**config.mk**
```make
export PLATFORM = asap7
export DESIGN_NAME = sisc_mem_arb_flat
export DESIGN_NICKNAME = d
export VERILOG_FILES = /design/src/rtl/sisc_mem_pkg.sv /design/src/rtl/sisc_mem_arb_if.sv /design/src/rtl/sisc_lat_cnt.sv /design/src/rtl/sisc_mem_arb.sv /design/src/flat_wrapper.sv
export SDC_FILE = /design/constraint.sdc
export NUM_CORES = 1
export LEC_CHECK = 0
export ABC_AREA = 1
export BUFFER_PORTS_ARGS = -buffer_cell BUFx2_ASAP7_75t_R
export CORE_MARGIN = 1.2
export CORE_UTILIZATION = 45
export CORNER = TC
export CTS_CLUSTER_SIZE = 25
export DETAILED_ROUTE_END_ITERATION = 10
export GPL_ROUTABILITY_DRIVEN = 0
export PLACE_DENSITY = 0.74
export SKIP_CTS_REPAIR_TIMING = 1
export SLEW_MARGIN = 20
export SYNTH_ARGS = -nofsm -noshare
export SYNTH_HDL_FRONTEND = slang
export SYNTH_HIERARCHICAL = 1
export SYNTH_MINIMUM_KEEP_SIZE = 0
export SYNTH_SLANG_ARGS = --single-unit
```
**constraint.sdc**
```tcl
# times in ps, capacitances in fF
create_clock -name clk -period 285 [get_ports clk]
set_input_delay 28.5 -clock clk [delete_from_list [all_inputs] [get_ports clk]]
set_output_delay 28.5 -clock clk [all_outputs]
set_load 3 [all_outputs]
```
**src/rtl/sisc_mem_pkg.sv**
```systemverilog
// Shared types and defaults for the SISC memory arbiter.
package sisc_mem_pkg;

   localparam int AW_DEF = 16;
   localparam int DW_DEF = 32;

   // Wide enough for the largest legal memory latency (15).
   localparam int CNT_W = 4;

   typedef enum logic [1:0] {
      S_IDLE  = 2'd0,
      S_ISSUE = 2'd1,
      S_WAIT  = 2'd2,
      S_RESP  = 2'd3
   } state_e;

   typedef enum logic {
      OWN_FETCH = 1'b0,
      OWN_DATA  = 1'b1
   } owner_e;

   // Round-robin pick between the two requesters: on a tie the one not
   // served last wins. Only meaningful when at least one request is high.
   function automatic owner_e rr_pick(input logic   i_req,
                                      input logic   d_req,
                                      input owner_e last);
      owner_e win;
      if (i_req && d_req) begin
         if (last == OWN_FETCH) win = OWN_DATA;
         else                   win = OWN_FETCH;
      end else if (d_req) begin
         win = OWN_DATA;
      end else begin
         win = OWN_FETCH;
      end
      return win;
   endfunction

endpackage

```
**src/rtl/sisc_mem_arb_if.sv**
```systemverilog
// Bus bundle between the fetch/data requesters, the arbiter and the memory.
interface sisc_mem_arb_if #(
   parameter int AW = sisc_mem_pkg::AW_DEF,
   parameter int DW = sisc_mem_pkg::DW_DEF
);
   // Fetch requester
   logic          i_req;
   logic [AW-1:0] i_addr;
   logic          i_gnt;
   logic          i_rvalid;
   logic [DW-1:0] i_rdata;
   // Data requester
   logic          d_req;
   logic          d_we;
   logic [AW-1:0] d_addr;
   logic [DW-1:0] d_wdata;
   logic          d_gnt;
   logic          d_rvalid;
   logic [DW-1:0] d_rdata;
   // Memory port
   logic          m_en;
   logic          m_we;
   logic [AW-1:0] m_addr;
   logic [DW-1:0] m_wdata;
   logic [DW-1:0] m_rdata;
   // Status
   logic          busy;

   // Environment side: requesters plus the memory itself.
   modport master (
      output i_req, i_addr, d_req, d_we, d_addr, d_wdata, m_rdata,
      input  i_gnt, i_rvalid, i_rdata, d_gnt, d_rvalid, d_rdata,
      input  m_en, m_we, m_addr, m_wdata, busy
   );

   // Arbiter side.
   modport slave (
      input  i_req, i_addr, d_req, d_we, d_addr, d_wdata, m_rdata,
      output i_gnt, i_rvalid, i_rdata, d_gnt, d_rvalid, d_rdata,
      output m_en, m_we, m_addr, m_wdata, busy
   );

endinterface

```
**src/rtl/sisc_lat_cnt.sv**
```systemverilog
// Loadable down-counter with a zero flag, used to time the memory latency.
module sisc_lat_cnt
   import sisc_mem_pkg::*;
(
   input  logic             clk,
   input  logic             rst,
   input  logic             load_i,
   input  logic [CNT_W-1:0] load_val_i,
   input  logic             dec_i,
   output logic             zero_o
);

   logic [CNT_W-1:0] cnt_q;
   logic [CNT_W-1:0] cnt_d;

   // Next count: load wins over decrement; saturate at zero.
   always_comb begin
      // NOTE: default assignment first so every path drives cnt_d (no latch).
      cnt_d = cnt_q;
      if (load_i) begin
         cnt_d = load_val_i;
      end else if (dec_i && (cnt_q != '0)) begin
         cnt_d = cnt_q - CNT_W'(1);
      end
   end

   // Count register with synchronous reset.
   always_ff @(posedge clk) begin
      // NOTE: non-blocking assignments so every flop samples pre-edge values.
      if (rst) cnt_q <= '0;
      else     cnt_q <= cnt_d;
   end

   assign zero_o = (cnt_q == '0);

endmodule

```
**src/rtl/sisc_mem_arb.sv**
```systemverilog
// Single-port memory arbiter: serialises fetch and data transactions onto
// one fixed-latency memory and returns data/completions to the owner.
module sisc_mem_arb
   import sisc_mem_pkg::*;
#(
   parameter int AW      = AW_DEF,
   parameter int DW      = DW_DEF,
   parameter int MEM_LAT = 2           // legal range 1..15
) (
   input  logic           clk,
   input  logic           rst,
   sisc_mem_arb_if.slave  bus
);

   // WAIT lasts MEM_LAT cycles: the counter loads in ISSUE and the
   // transaction leaves WAIT in the cycle it reads zero.
   localparam logic [CNT_W-1:0] LAT_LOAD = CNT_W'(MEM_LAT - 1);

   state_e        state_q;
   owner_e        owner_q;
   owner_e        last_owner_q;
   logic          we_q;
   logic [AW-1:0] addr_q;
   logic [DW-1:0] wdata_q;
   logic          m_en_q;
   logic          i_gnt_q;
   logic          d_gnt_q;
   logic          i_rvalid_q;
   logic          d_rvalid_q;
   logic [DW-1:0] i_rdata_q;
   logic [DW-1:0] d_rdata_q;

   logic          arb_win;
   owner_e        arb_owner;
   owner_e        arb_last;
   logic          arb_we;
   logic [AW-1:0] arb_addr;
   logic [DW-1:0] arb_wdata;

   logic          cnt_zero;

   sisc_lat_cnt u_lat_cnt (
      .clk        (clk),
      .rst        (rst),
      .load_i     (state_q == S_ISSUE),
      .load_val_i (LAT_LOAD),
      .dec_i      (state_q == S_WAIT),
      .zero_o     (cnt_zero)
   );

   // Arbitration on this cycle's requests; in RESP the current owner is
   // the one just served, so it counts as "last" for the tie-break.
   always_comb begin
      arb_last  = (state_q == S_RESP) ? owner_q : last_owner_q;
      arb_win   = bus.i_req | bus.d_req;
      arb_owner = rr_pick(bus.i_req, bus.d_req, arb_last);
      arb_we    = 1'b0;
      arb_addr  = bus.i_addr;
      arb_wdata = '0;
      if (arb_owner == OWN_DATA) begin
         arb_we    = bus.d_we;
         arb_addr  = bus.d_addr;
         arb_wdata = bus.d_wdata;
      end
   end

   // Control FSM with registered strobes, latches and read-data holding.
   always_ff @(posedge clk) begin
      if (rst) begin
         // NOTE: the transaction latches are reset as well because they
         // drive m_addr/m_wdata directly and every output must read 0.
         state_q      <= S_IDLE;
         owner_q      <= OWN_FETCH;
         last_owner_q <= OWN_FETCH;
         we_q         <= 1'b0;
         addr_q       <= '0;
         wdata_q      <= '0;
         m_en_q       <= 1'b0;
         i_gnt_q      <= 1'b0;
         d_gnt_q      <= 1'b0;
         i_rvalid_q   <= 1'b0;
         d_rvalid_q   <= 1'b0;
         i_rdata_q    <= '0;
         d_rdata_q    <= '0;
      end else begin
         m_en_q     <= 1'b0;
         i_gnt_q    <= 1'b0;
         d_gnt_q    <= 1'b0;
         i_rvalid_q <= 1'b0;
         d_rvalid_q <= 1'b0;
         case (state_q)
            S_IDLE, S_RESP: begin
               if (state_q == S_RESP) last_owner_q <= owner_q;
               if (arb_win) begin
                  owner_q <= arb_owner;
                  we_q    <= arb_we;
                  addr_q  <= arb_addr;
                  wdata_q <= arb_wdata;
                  m_en_q  <= 1'b1;
                  i_gnt_q <= (arb_owner == OWN_FETCH);
                  d_gnt_q <= (arb_owner == OWN_DATA);
                  state_q <= S_ISSUE;
               end else begin
                  state_q <= S_IDLE;
               end
            end
            S_ISSUE: begin
               state_q <= S_WAIT;
            end
            S_WAIT: begin
               if (cnt_zero) begin
                  if (!we_q) begin
                     if (owner_q == OWN_FETCH) i_rdata_q <= bus.m_rdata;
                     else                      d_rdata_q <= bus.m_rdata;
                  end
                  i_rvalid_q <= (owner_q == OWN_FETCH);
                  d_rvalid_q <= (owner_q == OWN_DATA);
                  state_q    <= S_RESP;
               end
            end
            default: begin
               state_q <= S_IDLE;
            end
         endcase
      end
   end

   assign bus.i_gnt    = i_gnt_q;
   assign bus.d_gnt    = d_gnt_q;
   assign bus.i_rvalid = i_rvalid_q;
   assign bus.d_rvalid = d_rvalid_q;
   assign bus.i_rdata  = i_rdata_q;
   assign bus.d_rdata  = d_rdata_q;
   assign bus.m_en     = m_en_q;
   assign bus.m_we     = m_en_q & we_q;
   assign bus.m_addr   = addr_q;
   assign bus.m_wdata  = wdata_q;
   assign bus.busy     = (state_q != S_IDLE);

endmodule

```
**src/flat_wrapper.sv**
```systemverilog
// flat-port wrapper written by rule: the top's interface ports become plain ports
module sisc_mem_arb_flat import sisc_mem_pkg::*;
#(
   parameter int AW      = AW_DEF,
   parameter int DW      = DW_DEF,
   parameter int MEM_LAT = 2                               
)
  (clk, rst, bus_i_req, bus_i_addr, bus_d_req, bus_d_we, bus_d_addr, bus_d_wdata, bus_m_rdata, bus_i_gnt, bus_i_rvalid, bus_i_rdata, bus_d_gnt, bus_d_rvalid, bus_d_rdata, bus_m_en, bus_m_we, bus_m_addr, bus_m_wdata, bus_busy);
  sisc_mem_arb_if #(.AW(AW), .DW(DW)) bus_i ();
  input  logic clk;
  input  logic rst;
  input wire logic [$bits(bus_i.i_req)-1:0] bus_i_req;
  input wire logic [$bits(bus_i.i_addr)-1:0] bus_i_addr;
  input wire logic [$bits(bus_i.d_req)-1:0] bus_d_req;
  input wire logic [$bits(bus_i.d_we)-1:0] bus_d_we;
  input wire logic [$bits(bus_i.d_addr)-1:0] bus_d_addr;
  input wire logic [$bits(bus_i.d_wdata)-1:0] bus_d_wdata;
  input wire logic [$bits(bus_i.m_rdata)-1:0] bus_m_rdata;
  output wire logic [$bits(bus_i.i_gnt)-1:0] bus_i_gnt;
  output wire logic [$bits(bus_i.i_rvalid)-1:0] bus_i_rvalid;
  output wire logic [$bits(bus_i.i_rdata)-1:0] bus_i_rdata;
  output wire logic [$bits(bus_i.d_gnt)-1:0] bus_d_gnt;
  output wire logic [$bits(bus_i.d_rvalid)-1:0] bus_d_rvalid;
  output wire logic [$bits(bus_i.d_rdata)-1:0] bus_d_rdata;
  output wire logic [$bits(bus_i.m_en)-1:0] bus_m_en;
  output wire logic [$bits(bus_i.m_we)-1:0] bus_m_we;
  output wire logic [$bits(bus_i.m_addr)-1:0] bus_m_addr;
  output wire logic [$bits(bus_i.m_wdata)-1:0] bus_m_wdata;
  output wire logic [$bits(bus_i.busy)-1:0] bus_busy;
  assign bus_i.i_req = bus_i_req;
  assign bus_i.i_addr = bus_i_addr;
  assign bus_i.d_req = bus_d_req;
  assign bus_i.d_we = bus_d_we;
  assign bus_i.d_addr = bus_d_addr;
  assign bus_i.d_wdata = bus_d_wdata;
  assign bus_i.m_rdata = bus_m_rdata;
  assign bus_i_gnt = bus_i.i_gnt;
  assign bus_i_rvalid = bus_i.i_rvalid;
  assign bus_i_rdata = bus_i.i_rdata;
  assign bus_d_gnt = bus_i.d_gnt;
  assign bus_d_rvalid = bus_i.d_rvalid;
  assign bus_d_rdata = bus_i.d_rdata;
  assign bus_m_en = bus_i.m_en;
  assign bus_m_we = bus_i.m_we;
  assign bus_m_addr = bus_i.m_addr;
  assign bus_m_wdata = bus_i.m_wdata;
  assign bus_busy = bus_i.busy;
  sisc_mem_arb #(.AW(AW), .DW(DW), .MEM_LAT(MEM_LAT)) u_core (.clk(clk), .rst(rst), .bus(bus_i));
endmodule
```
After elaboration in Yosys (flattened, before gate mapping)
Index checks and enable logic that the tools add are counted.
{"block": "word_totals", "inputBits": 101, "output_inout_bits": 119, "reg_bits": 126, "word_cells": 57}
{"block": "op_classes", "n_bitwise": 9, "reduce_logical": 15, "add_sub_neg": 1, "eq_ne": 4, "mux": 13}
{"cell": "$mux 32", "count": 1}
{"cell": "$mux 16", "count": 1}
{"cell": "$mux 1", "count": 9}
{"cell": "$reduce_and 4->1", "count": 2}
{"cell": "$not 1->1", "count": 7}
{"cell": "$pmux 2 s3", "count": 1}
{"cell": "$reduce_or 2->1", "count": 3}
{"cell": "$reduce_or 3->1", "count": 2}
{"cell": "$eq 2x2->1 const B", "count": 2}
{"cell": "$logic_not 4->1", "count": 1}
{"cell": "$reduce_bool 2->1", "count": 2}
{"cell": "$reduce_bool 4->1", "count": 1}
{"cell": "$sub 4x1->4 const B", "count": 1}
{"cell": "$eq 2x1->1 const B", "count": 1}
{"cell": "$logic_and 1x1->1", "count": 2}
{"cell": "$logic_not 2->1", "count": 1}
{"cell": "$mux 2", "count": 1}
{"cell": "$ne 2x1->1 const B", "count": 1}
{"cell": "$reduce_and 2->1", "count": 1}
{"cell": "$and 1x1->1", "count": 1}
{"cell": "$or 1x1->1", "count": 1}

Depth between registers and ports, before layout
Gate-level depths: netlist of the first run.
{"block": "depth", "word_depth": 5, "depth_mapped": 9, "depth_no_buf": 7}

Cells and area by module
Netlist of the first run, hierarchy kept.
{"module": "sisc_mem_arb", "seq_area_each_um2": 35.575, "n_inst": 1, "area_each_um2": 81.648, "cells_per_inst": 608}
{"module": "sisc_lat_cnt", "seq_area_each_um2": 1.166, "n_inst": 1, "area_each_um2": 4.564, "cells_per_inst": 36}

Worst setup path after synthesis of the first run
No wires, ideal clock.
{"block": "synth_path", "path_type": "reg-to-reg", "start": "register u_core.state_q[1]", "end": "register u_core.wdata_q[16] (netlist: u_core/bus.m_wdata[16])", "path_slack_ps": 26.3, "t_arrival_ps": 237.2, "period_less_slack_ps": 258.7, "stages_incl_launch_ff": 8, "setup_ps": 21.5, "n_path_buf": 1, "required_time_ps": 263.5, "cell_sequence": "DFFHQNx1 INVx2 NOR2x2 OR3x2 INVx3 BUFx6f NAND3x1 AOI21x1"}
{"block": "synth_via", "elab_chain_len": 5, "word_cells_on_any_way": 8, "classes_between": "eq/ne (1); mux (4); reduce/logical (3)"}
{"item": "start, declared", "line": "sisc_mem_arb.sv:19", "source": "state_e state_q;"}
{"item": "start signal, assigned", "line": "sisc_mem_arb.sv:72", "source": "state_q <= S_IDLE;"}
{"item": "start signal, assigned", "line": "sisc_mem_arb.sv:102", "source": "state_q <= S_ISSUE;"}
{"item": "start signal, assigned", "line": "sisc_mem_arb.sv:104", "source": "state_q <= S_IDLE;"}
{"item": "$eq 2x2->1", "line": "sisc_mem_arb.sv:54, sisc_mem_arb.sv:91"}
{"item": "$mux 1"}
{"item": "$mux 1", "line": "sisc_mem_pkg.sv:29", "source": "if (last == OWN_FETCH) win = OWN_DATA;"}
{"item": "$mux 1", "line": "sisc_mem_pkg.sv:28", "source": "if (i_req && d_req) begin"}
{"item": "$mux 32", "line": "sisc_mem_arb.sv:60", "source": "if (arb_owner == OWN_DATA) begin"}
{"item": "end signal, assigned", "line": "sisc_mem_arb.sv:98", "source": "wdata_q <= arb_wdata;"}
{"item": "end, declared", "line": "sisc_mem_arb.sv:24", "source": "logic [DW-1:0] wdata_q;"}
Several ways; a longest one is shown, not always the timed one.
A chain may end at the register's enable or synchronous reset.

Worst setup path after layout of the first run
{"block": "layout_path", "start": "register u_core.state_q[0]", "end": "register u_core.wdata_q[0] (netlist: u_core/bus.m_wdata[0])"}
The elaborated chain is that of the path after synthesis.

==> impl_metrics.prom, run 1 <==
# TYPE chip_impl_metric gauge
chip_impl_info{name="result_of_the_run",value="finished, violations left"} 1
chip_impl_info{name="failing_checks",value="hold timing"} 1
chip_impl_metric{name="nFillCells",unit=""} 873
chip_impl_metric{name="setup_total_negative_slack",unit="ps"} 0
chip_impl_info{name="cts_tree",value="done"} 1
chip_impl_metric{name="cts.path.max_buffers",unit=""} 2
chip_impl_info{name="timing.hold.worst_endpoint",value="u_core/bus.m_addr[8]"} 1
chip_impl_metric{name="largest_net_degree_at_the_start_of_global_routing",unit=""} 54
chip_impl_metric{name="max-slew-margin-rel",unit=""} 0.511
chip_impl_metric{name="syn-mean-instance-area",unit="um^2"} 0.134
chip_impl_metric{name="floorplan.rows",unit=""} 50
chip_impl_info{name="worst_setup_path_end_kind",value="flop"} 1
chip_impl_metric{name="synth_cell_types",unit=""} 25
chip_impl_metric{name="grt_util_all_layers",unit=""} 0.0830
chip_impl_metric{name="dr_total_vias",unit=""} 7005
chip_impl_metric{name="detail_route.first_pass.iterations",unit=""} 3
chip_impl_metric{name="place_hpwl",unit="um"} 1380
chip_impl_metric{name="timing.final.hold_violations",unit=""} 12
chip_impl_info{name="synthDominantAreaCellType",value="DFFHQNx1"} 1
chip_impl_metric{name="cts_max_level",unit=""} 4
chip_impl_metric{name="final-instance-count-excl-fill",unit=""} 1182
chip_impl_info{name="synthTopCellsByArea",value="DFFHQNx1, AOI21x1, OAI21x1"} 1
chip_impl_info{name="crit_chain",value="INVx2 -> NOR2x2 -> OR3x2 -> BUFx10 -> NAND2x1 -> AOI21x1"} 1
chip_impl_metric{name="area_growth_syn_to_layout",unit="%"} 44.8
chip_impl_metric{name="grt_pass1_vias",unit=""} 5905
chip_impl_metric{name="fin_crit_sh",unit=""} 0.958
chip_impl_metric{name="timing.final.max_slew_violations",unit=""} 0
chip_impl_info{name="cpMaxStageDelayCell",value="DFFHQNx1"} 1
chip_impl_metric{name="diodes",unit=""} 0
chip_impl_metric{name="reg2reg_depth",unit=""} 6
chip_impl_metric{name="placement.io_buffers",unit=""} 219
chip_impl_metric{name="placed_cells",unit=""} 950
chip_impl_metric{name="core_ar",unit="um^2"} 186
chip_impl_metric{name="chipWidth",unit="um"} 16.2
chip_impl_metric{name="clkLatencyLatePin",unit="ps"} 82
chip_impl_metric{name="post_synth_instance_area",unit="um^2"} 86.2
chip_impl_metric{name="holdWs",unit="ps"} -30.5
chip_impl_info{name="min-delay-path-class",value="primary input to flop"} 1
chip_impl_info{name="cts-root-buf",value="BUFx4"} 1
chip_impl_metric{name="setup-violations-final",unit=""} 0
chip_impl_metric{name="postSynthCellCount",unit=""} 644
chip_impl_info{name="crit_path_start_kind",value="flop"} 1
chip_impl_metric{name="finalNetCount",unit=""} 1170
chip_impl_metric{name="post_synthesis_sequential_element_count",unit=""} 126
chip_impl_metric{name="fraction_of_final_layout_cells_with_drive_strength_greater_than_1",unit=""} 0.470
chip_impl_metric{name="p_leak",unit="nW"} 112
chip_impl_metric{name="drc",unit=""} 0
chip_impl_metric{name="wire_per_inst",unit="um"} 1.72
chip_impl_metric{name="maxCapViolations",unit=""} 0
chip_impl_metric{name="final_period_minus_worst_setup_slack",unit="ps"} 273
chip_impl_metric{name="synth_seq_area_share",unit=""} 0.426
chip_impl_info{name="worst-setup-path-type",value="flop to flop"} 1
chip_impl_metric{name="initial_utilization",unit=""} 0.464
chip_impl_metric{name="clock_skew_after_layout",unit="ps"} 4.27
chip_impl_metric{name="setup.reg_to_reg.worst_slack",unit="ps"} 12
chip_impl_metric{name="drt-total-wl",unit="um"} 2030
chip_impl_metric{name="timing.fmax",unit="MHz"} 3660
chip_impl_metric{name="grt_overflow_total",unit=""} 0
chip_impl_metric{name="min_delay_path_depth",unit=""} 3
chip_impl_metric{name="dieHeight",unit="um"} 16.2
chip_impl_metric{name="cp_data_required_time",unit="ps"} 356
chip_impl_metric{name="clock_pin_transition_on_the_worst_setup_and_hold_timing_paths",unit="ps"} 16
chip_impl_metric{name="crit_arrival",unit="ps"} 344
chip_impl_info{name="min-delay-start",value="bus_i_addr[8]"} 1
chip_impl_metric{name="drt_iter0_markers",unit=""} 97
chip_impl_metric{name="worstMarginPinSlew",unit="ps"} 157
chip_impl_metric{name="post-synth-top-area-fraction",unit=""} 0.426
chip_impl_metric{name="grt_pass1_wl",unit="um"} 2850
chip_impl_metric{name="vdd_ir_drop_max",unit="mV"} 5.52
chip_impl_metric{name="clock_sink_count",unit=""} 126
chip_impl_info{name="r2r-end",value="u_core/bus.m_wdata[0]"} 1
chip_impl_metric{name="cp_slowest_stage_delay",unit="ps"} 77
chip_impl_metric{name="fp.dieArea",unit="um^2"} 264
chip_impl_metric{name="post_drt_via_cell_ratio",unit=""} 5.93
chip_impl_metric{name="power.density",unit="mW/mm^2"} 14700
chip_impl_metric{name="antenna_violating_nets_post_route",unit=""} 0
chip_impl_info{name="rsz0062_at_grt",value="false"} 1
chip_impl_metric{name="cts_buffers",unit=""} 17
chip_impl_info{name="r2r_start",value="u_core/state_q[0]"} 1
chip_impl_metric{name="ys_warn_count",unit=""} 34
chip_impl_metric{name="pin_count",unit=""} 220
chip_impl_metric{name="timing.critical_path.fanout_max",unit=""} 35
-- critical path, delay by kind of cell (launching register included) --
| family | cells | cell delay [ps] |
|---|---|---|
| simple gates | 3 | 95 |
| buf+inv | 2 | 57 |
| flops | 1 | 77 |
| compound gates | 1 | 15 |
-- kinds of logic (layout without fill, tap and decap cells) --
group,Yosys count,count (layout),share of synthesized area
AOI/OAI and AO/OA,228,228,0.302
xor gates and xnor gates,1,1,0.00203
buffers and inverters,176,612,0.121
DFF,126,126,0.426
other,2,4,0.00101
and+or+nand+nor,111,111,0.148
-- sequential cells by signal (all words and copies together), names as in the netlist --
register / flops
u_core/bus.d_rdata: 32
u_core/bus.i_rdata: 32
u_core/bus.m_wdata: 32
u_core/bus.m_addr: 16
u_core/u_lat_cnt/cnt_q: 4
u_core/state_q: 2
u_core/bus.d_gnt: 1
u_core/bus.d_rvalid: 1
u_core/bus.i_gnt: 1
u_core/bus.i_rvalid: 1
u_core/bus.m_en: 1
u_core/last_owner_q: 1
u_core/owner_q: 1
u_core/we_q: 1
-- final cells by class --
type                       count  area (um^2)  share of cell area
clock buffer                  25         5.21              0.0417
timing repair buffer         448         34.2               0.274
sequential                   126         36.7               0.294
inverter                     132         5.92              0.0474
tap                          100         2.92              0.0234
clock inverter                 7        0.700             0.00561
tie                            4        0.175             0.00140
multi-input combinational    340         39.0               0.312
-- metal layers --
layer  track usage  share of wire  wire [um]  up-vias
M3           0.133           0.45        908      418
M4          0.0585           0.12        246       98
M1               -              -          -     2877
M2           0.189           0.38        777     3612
M6               0              0          0        0
M7               0              0          0        -
M5          0.0331          0.047         95        0
-- power breakdown --
part	total [mW]	internal, mW	switching (mW)	leakage, nW
Combinational	0.549	0.231	0.317	75.6
Sequential	0.667	0.629	0.0384	27.9
Clock	0.624	0.392	0.232	8.66
-- synthesized netlist by cell type, drive strengths merged --
master,count
AND2,6
AND3,2
NOR2,7
AO21,17
OR3,1
INV,132
BUF,44
TIEHI,1
NAND2,57
TIELO,1
DFFHQN,126
OR2,2
XNOR2,1
AOI21,136
OA21,5
NAND3,36
OAI21,70
-- worst max-delay path by stage --
| stage | startpoint | end | slack [ps] | cells past startpoint |
|---|---|---|---|---|
| global route | u_core/state_q[0] | u_core/bus.m_addr[12] | 4 | 6 |
| floorplan | u_core/state_q[1] | u_core/bus.m_wdata[16] | 26 | 7 |
| finish | u_core/state_q[0] | u_core/bus.m_wdata[0] | 12 | 6 |
| detailed placement | u_core/state_q[0] | u_core/bus.m_addr[14] | 13 | 6 |
| global placement | u_core/state_q[0] | u_core/bus.m_addr[12] | 15 | 6 |
| CTS | u_core/state_q[0] | u_core/bus.m_addr[7] | 10 | 7 |
-- layout by cell type, fill, tap and decap left out --
master / count
TIELOx1: 3
DFFHQNx1: 126
NAND3x1: 36
NOR2x2: 4
BUFx24: 2
NAND2x1: 54
INVx2: 3
BUFx10: 20
AND2x2: 6
NAND2x2: 3
AND3x1: 1
NOR2x1: 3
AO21x1: 17
INVx4: 1
TIEHIx1: 1
OR3x2: 1
OA21x2: 5
INVx1: 126
OAI21x1: 70
OR2x2: 2
BUFx3: 13
BUFx6f: 17
BUFx4: 1
AND3x2: 1
INVx5: 2
INVx3: 4
BUFx4f: 3
AOI21x1: 136
BUFx2: 417
XNOR2x1: 1
INVx6: 3
-- through the flow --
stage               hold slack [ps]  worst slack, ps  power, mW  area, um^2   util
detailed placement             53.0             13.4       1.17         104  0.561
CTS                           -34.8             10.2       1.79         110  0.593
finish                        -30.5             11.9       1.84         125  0.672
global route                  -35.7             3.76       1.89         125  0.672
floorplan                      23.2             26.3       1.05        86.3      -
global placement               52.6             14.9       1.17         104  0.561
(Power assumes the default switching activity.)
==> run 2, diff against run 1 <==
- RECOVER_POWER: not set -> 25
==> run 2 against run 1 <==
Effect of this change:
- largest power group unchanged
- worst setup slack barely moved
- final area barely moved
- critical path depth did not move
- sequential share of layout area barely moved
- critical endpoint unchanged
- the flow still finishes with violations (hold timing)
- clock skew did not move
- sequential cell count did not move
- final cell count did not move
- worst hold slack did not move
- via count did not move
==> impl_metrics.prom, run 2 (synthesis results as in run 1) <==
# TYPE chip_impl_metric gauge
chip_impl_metric{name="fraction_of_final_layout_cells_with_drive_strength_greater_than_1",unit=""} 0.470
chip_impl_info{name="crit_path_start_kind",value="flop"} 1
chip_impl_metric{name="wire_per_inst",unit="um"} 1.72
chip_impl_metric{name="cp_data_required_time",unit="ps"} 356
chip_impl_metric{name="largest_net_degree_at_the_start_of_global_routing",unit=""} 54
chip_impl_metric{name="detail_route.first_pass.iterations",unit=""} 3
chip_impl_metric{name="power_report.internal_total",unit="mW"} 1.25
chip_impl_metric{name="timing.final.max_slew_violations",unit=""} 0
chip_impl_metric{name="max-slew-margin-rel",unit=""} 0.511
chip_impl_metric{name="timing.critical_path.fanout_max",unit=""} 35
chip_impl_metric{name="stdcell_area",unit="um^2"} 125
chip_impl_metric{name="drc",unit=""} 0
chip_impl_info{name="result_of_the_run",value="finished, violations left"} 1
chip_impl_metric{name="clock_pin_transition_on_the_worst_setup_and_hold_timing_paths",unit="ps"} 16
chip_impl_metric{name="placed_cells",unit=""} 950
chip_impl_metric{name="p_sw_frac",unit=""} 0.320
chip_impl_metric{name="placedInstanceArea",unit="um^2"} 104
chip_impl_info{name="failing_checks",value="hold timing"} 1
chip_impl_metric{name="finalNetCount",unit=""} 1170
chip_impl_metric{name="power.switching",unit="mW"} 0.588
chip_impl_metric{name="worstMarginPinSlew",unit="ps"} 157
chip_impl_metric{name="drt-total-wl",unit="um"} 2030
chip_impl_metric{name="antenna_violating_nets_post_route",unit=""} 0
chip_impl_metric{name="core_ar",unit="um^2"} 186
chip_impl_info{name="rsz0062_at_grt",value="false"} 1
chip_impl_info{name="layout.cells.most_common",value="BUFx2"} 1
chip_impl_info{name="worst-setup-path-type",value="flop to flop"} 1
chip_impl_metric{name="grt_pass1_vias",unit=""} 5905
chip_impl_metric{name="power.density",unit="mW/mm^2"} 14700
chip_impl_metric{name="final_period_minus_worst_setup_slack",unit="ps"} 273
chip_impl_metric{name="grt_overflow_total",unit=""} 0
chip_impl_info{name="min-delay-path-class",value="primary input to flop"} 1
chip_impl_metric{name="cts_buffers",unit=""} 17
chip_impl_metric{name="place_hpwl",unit="um"} 1380
chip_impl_metric{name="holdWs",unit="ps"} -30.5
chip_impl_metric{name="final-instance-count-excl-fill",unit=""} 1182
chip_impl_metric{name="globalRoutem4Util",unit=""} 0.0585
chip_impl_metric{name="p_leak",unit="nW"} 112
chip_impl_metric{name="fin_crit_sh",unit=""} 0.958
chip_impl_metric{name="grt_util_all_layers",unit=""} 0.0830
chip_impl_metric{name="power_frac_clock",unit=""} 0.339
chip_impl_metric{name="clock_sink_count",unit=""} 126
chip_impl_metric{name="dr_total_vias",unit=""} 7005
chip_impl_metric{name="cts_max_level",unit=""} 4
chip_impl_metric{name="nFillCells",unit=""} 874
chip_impl_metric{name="setup-violations-final",unit=""} 0
chip_impl_metric{name="fp.dieArea",unit="um^2"} 264
chip_impl_metric{name="vdd_ir_drop_max",unit="mV"} 5.52
chip_impl_metric{name="grt_pass1_wl",unit="um"} 2850
chip_impl_metric{name="timing.final.hold_violations",unit=""} 12
chip_impl_metric{name="grt_util_m3",unit=""} 0.133
chip_impl_metric{name="setup_total_negative_slack",unit="ps"} 0
chip_impl_info{name="cts-root-buf",value="BUFx4"} 1
chip_impl_metric{name="post_drt_via_cell_ratio",unit=""} 5.93
chip_impl_metric{name="clock_skew_after_layout",unit="ps"} 4.27
chip_impl_metric{name="dieHeight",unit="um"} 16.2
chip_impl_info{name="highest_count_cells_in_the_layout_ignoring_fill_and_taps",value="BUFx2, AOI21x1, INVx1, DFFHQNx1, OAI21x1"} 1
chip_impl_metric{name="grtUsagem2",unit=""} 0.189
chip_impl_metric{name="drt_iter0_markers",unit=""} 97
chip_impl_metric{name="diodes",unit=""} 0
chip_impl_metric{name="floorplan.rows",unit=""} 50
chip_impl_metric{name="area_growth_syn_to_layout",unit="%"} 44.8
chip_impl_metric{name="clkLatencyLatePin",unit="ps"} 82
chip_impl_metric{name="combinationalPowerShare",unit=""} 0.298
chip_impl_info{name="worst_setup_path_end_kind",value="flop"} 1
chip_impl_metric{name="chipWidth",unit="um"} 16.2
chip_impl_metric{name="pin_count",unit=""} 220
chip_impl_metric{name="crit_arrival",unit="ps"} 344
chip_impl_info{name="cts_tree",value="done"} 1
chip_impl_metric{name="placement.io_buffers",unit=""} 219
chip_impl_metric{name="maxCapViolations",unit=""} 0
chip_impl_metric{name="cts.path.max_buffers",unit=""} 2
chip_impl_info{name="busiest_layer",value="M2"} 1
chip_impl_metric{name="initial_utilization",unit=""} 0.464
chip_impl_metric{name="timing.fmax",unit="MHz"} 3660
chip_impl_metric{name="power_frac_seq",unit=""} 0.363
-- run 2: cell types whose count changed in the layout (fill, tap and decap cells not counted) --
| cell | delta |
|---|---|
| BUFx3 | -1 |
| BUFx2 | +1 |
-- run 2: final cells by class --
cell class | instances | area, um^2 | area share
clock buffers | 25 | 5.21 | 0.0417
clock inverters | 7 | 0.700 | 0.00561
inverters | 132 | 5.92 | 0.0474
multi-input cells | 340 | 39.0 | 0.312
flip-flops and latches | 126 | 36.7 | 0.294
well taps | 100 | 2.92 | 0.0234
tie cells | 4 | 0.175 | 0.00140
repair buffers | 448 | 34.2 | 0.274
-- run 2: worst paths after layout --
path	depth (start not counted)	slack, ps	startpoint	end
setup / recovery	6	12	u_core/state_q[0]	u_core/bus.m_wdata[0]
hold / removal	3	-31	bus_i_addr[8]	u_core/bus.m_addr[8]
setup reg to reg	6	12	u_core/state_q[0]	u_core/bus.m_wdata[0]
hold reg to reg	1	53	u_core/bus.i_rdata[15]	u_core/bus.i_rdata[15]
-- run 2: power groups by stage --
stage | clock network (mW) | registers, mW | logic, mW
finish | 0.624 | 0.667 | 0.548
global route | 0.648 | 0.670 | 0.575
CTS | 0.630 | 0.667 | 0.489
detailed placement | 0 | 0.684 | 0.487
global placement | 0 | 0.684 | 0.486
floorplan | 0 | 0.680 | 0.374
-- run 2: worst max-delay path: stages (launching register included) --
cell and delay (ps):
DFFHQNx1 77, INVx2 20, NOR2x2 19, OR3x2 47, BUFx10 37, NAND2x1 29
AOI21x1 15
-- run 2: layer usage --
layer / routed length, um / part of all wire
M7: 0 / 0
M6: 0 / 0
M5: 95 / 0.047
M4: 246 / 0.12
M3: 908 / 0.45
M2: 777 / 0.38
-- run 2: through the flow --
step / utilization / total power [mW] / setup WS [ps]
final: 0.672 / 1.84 / 11.9
after global routing: 0.672 / 1.89 / 3.76
after CTS: 0.593 / 1.79 / 10.2
after detailed placement: 0.561 / 1.17 / 13.4
after global placement: 0.561 / 1.17 / 14.9
after floorplan: - / 1.05 / 26.3
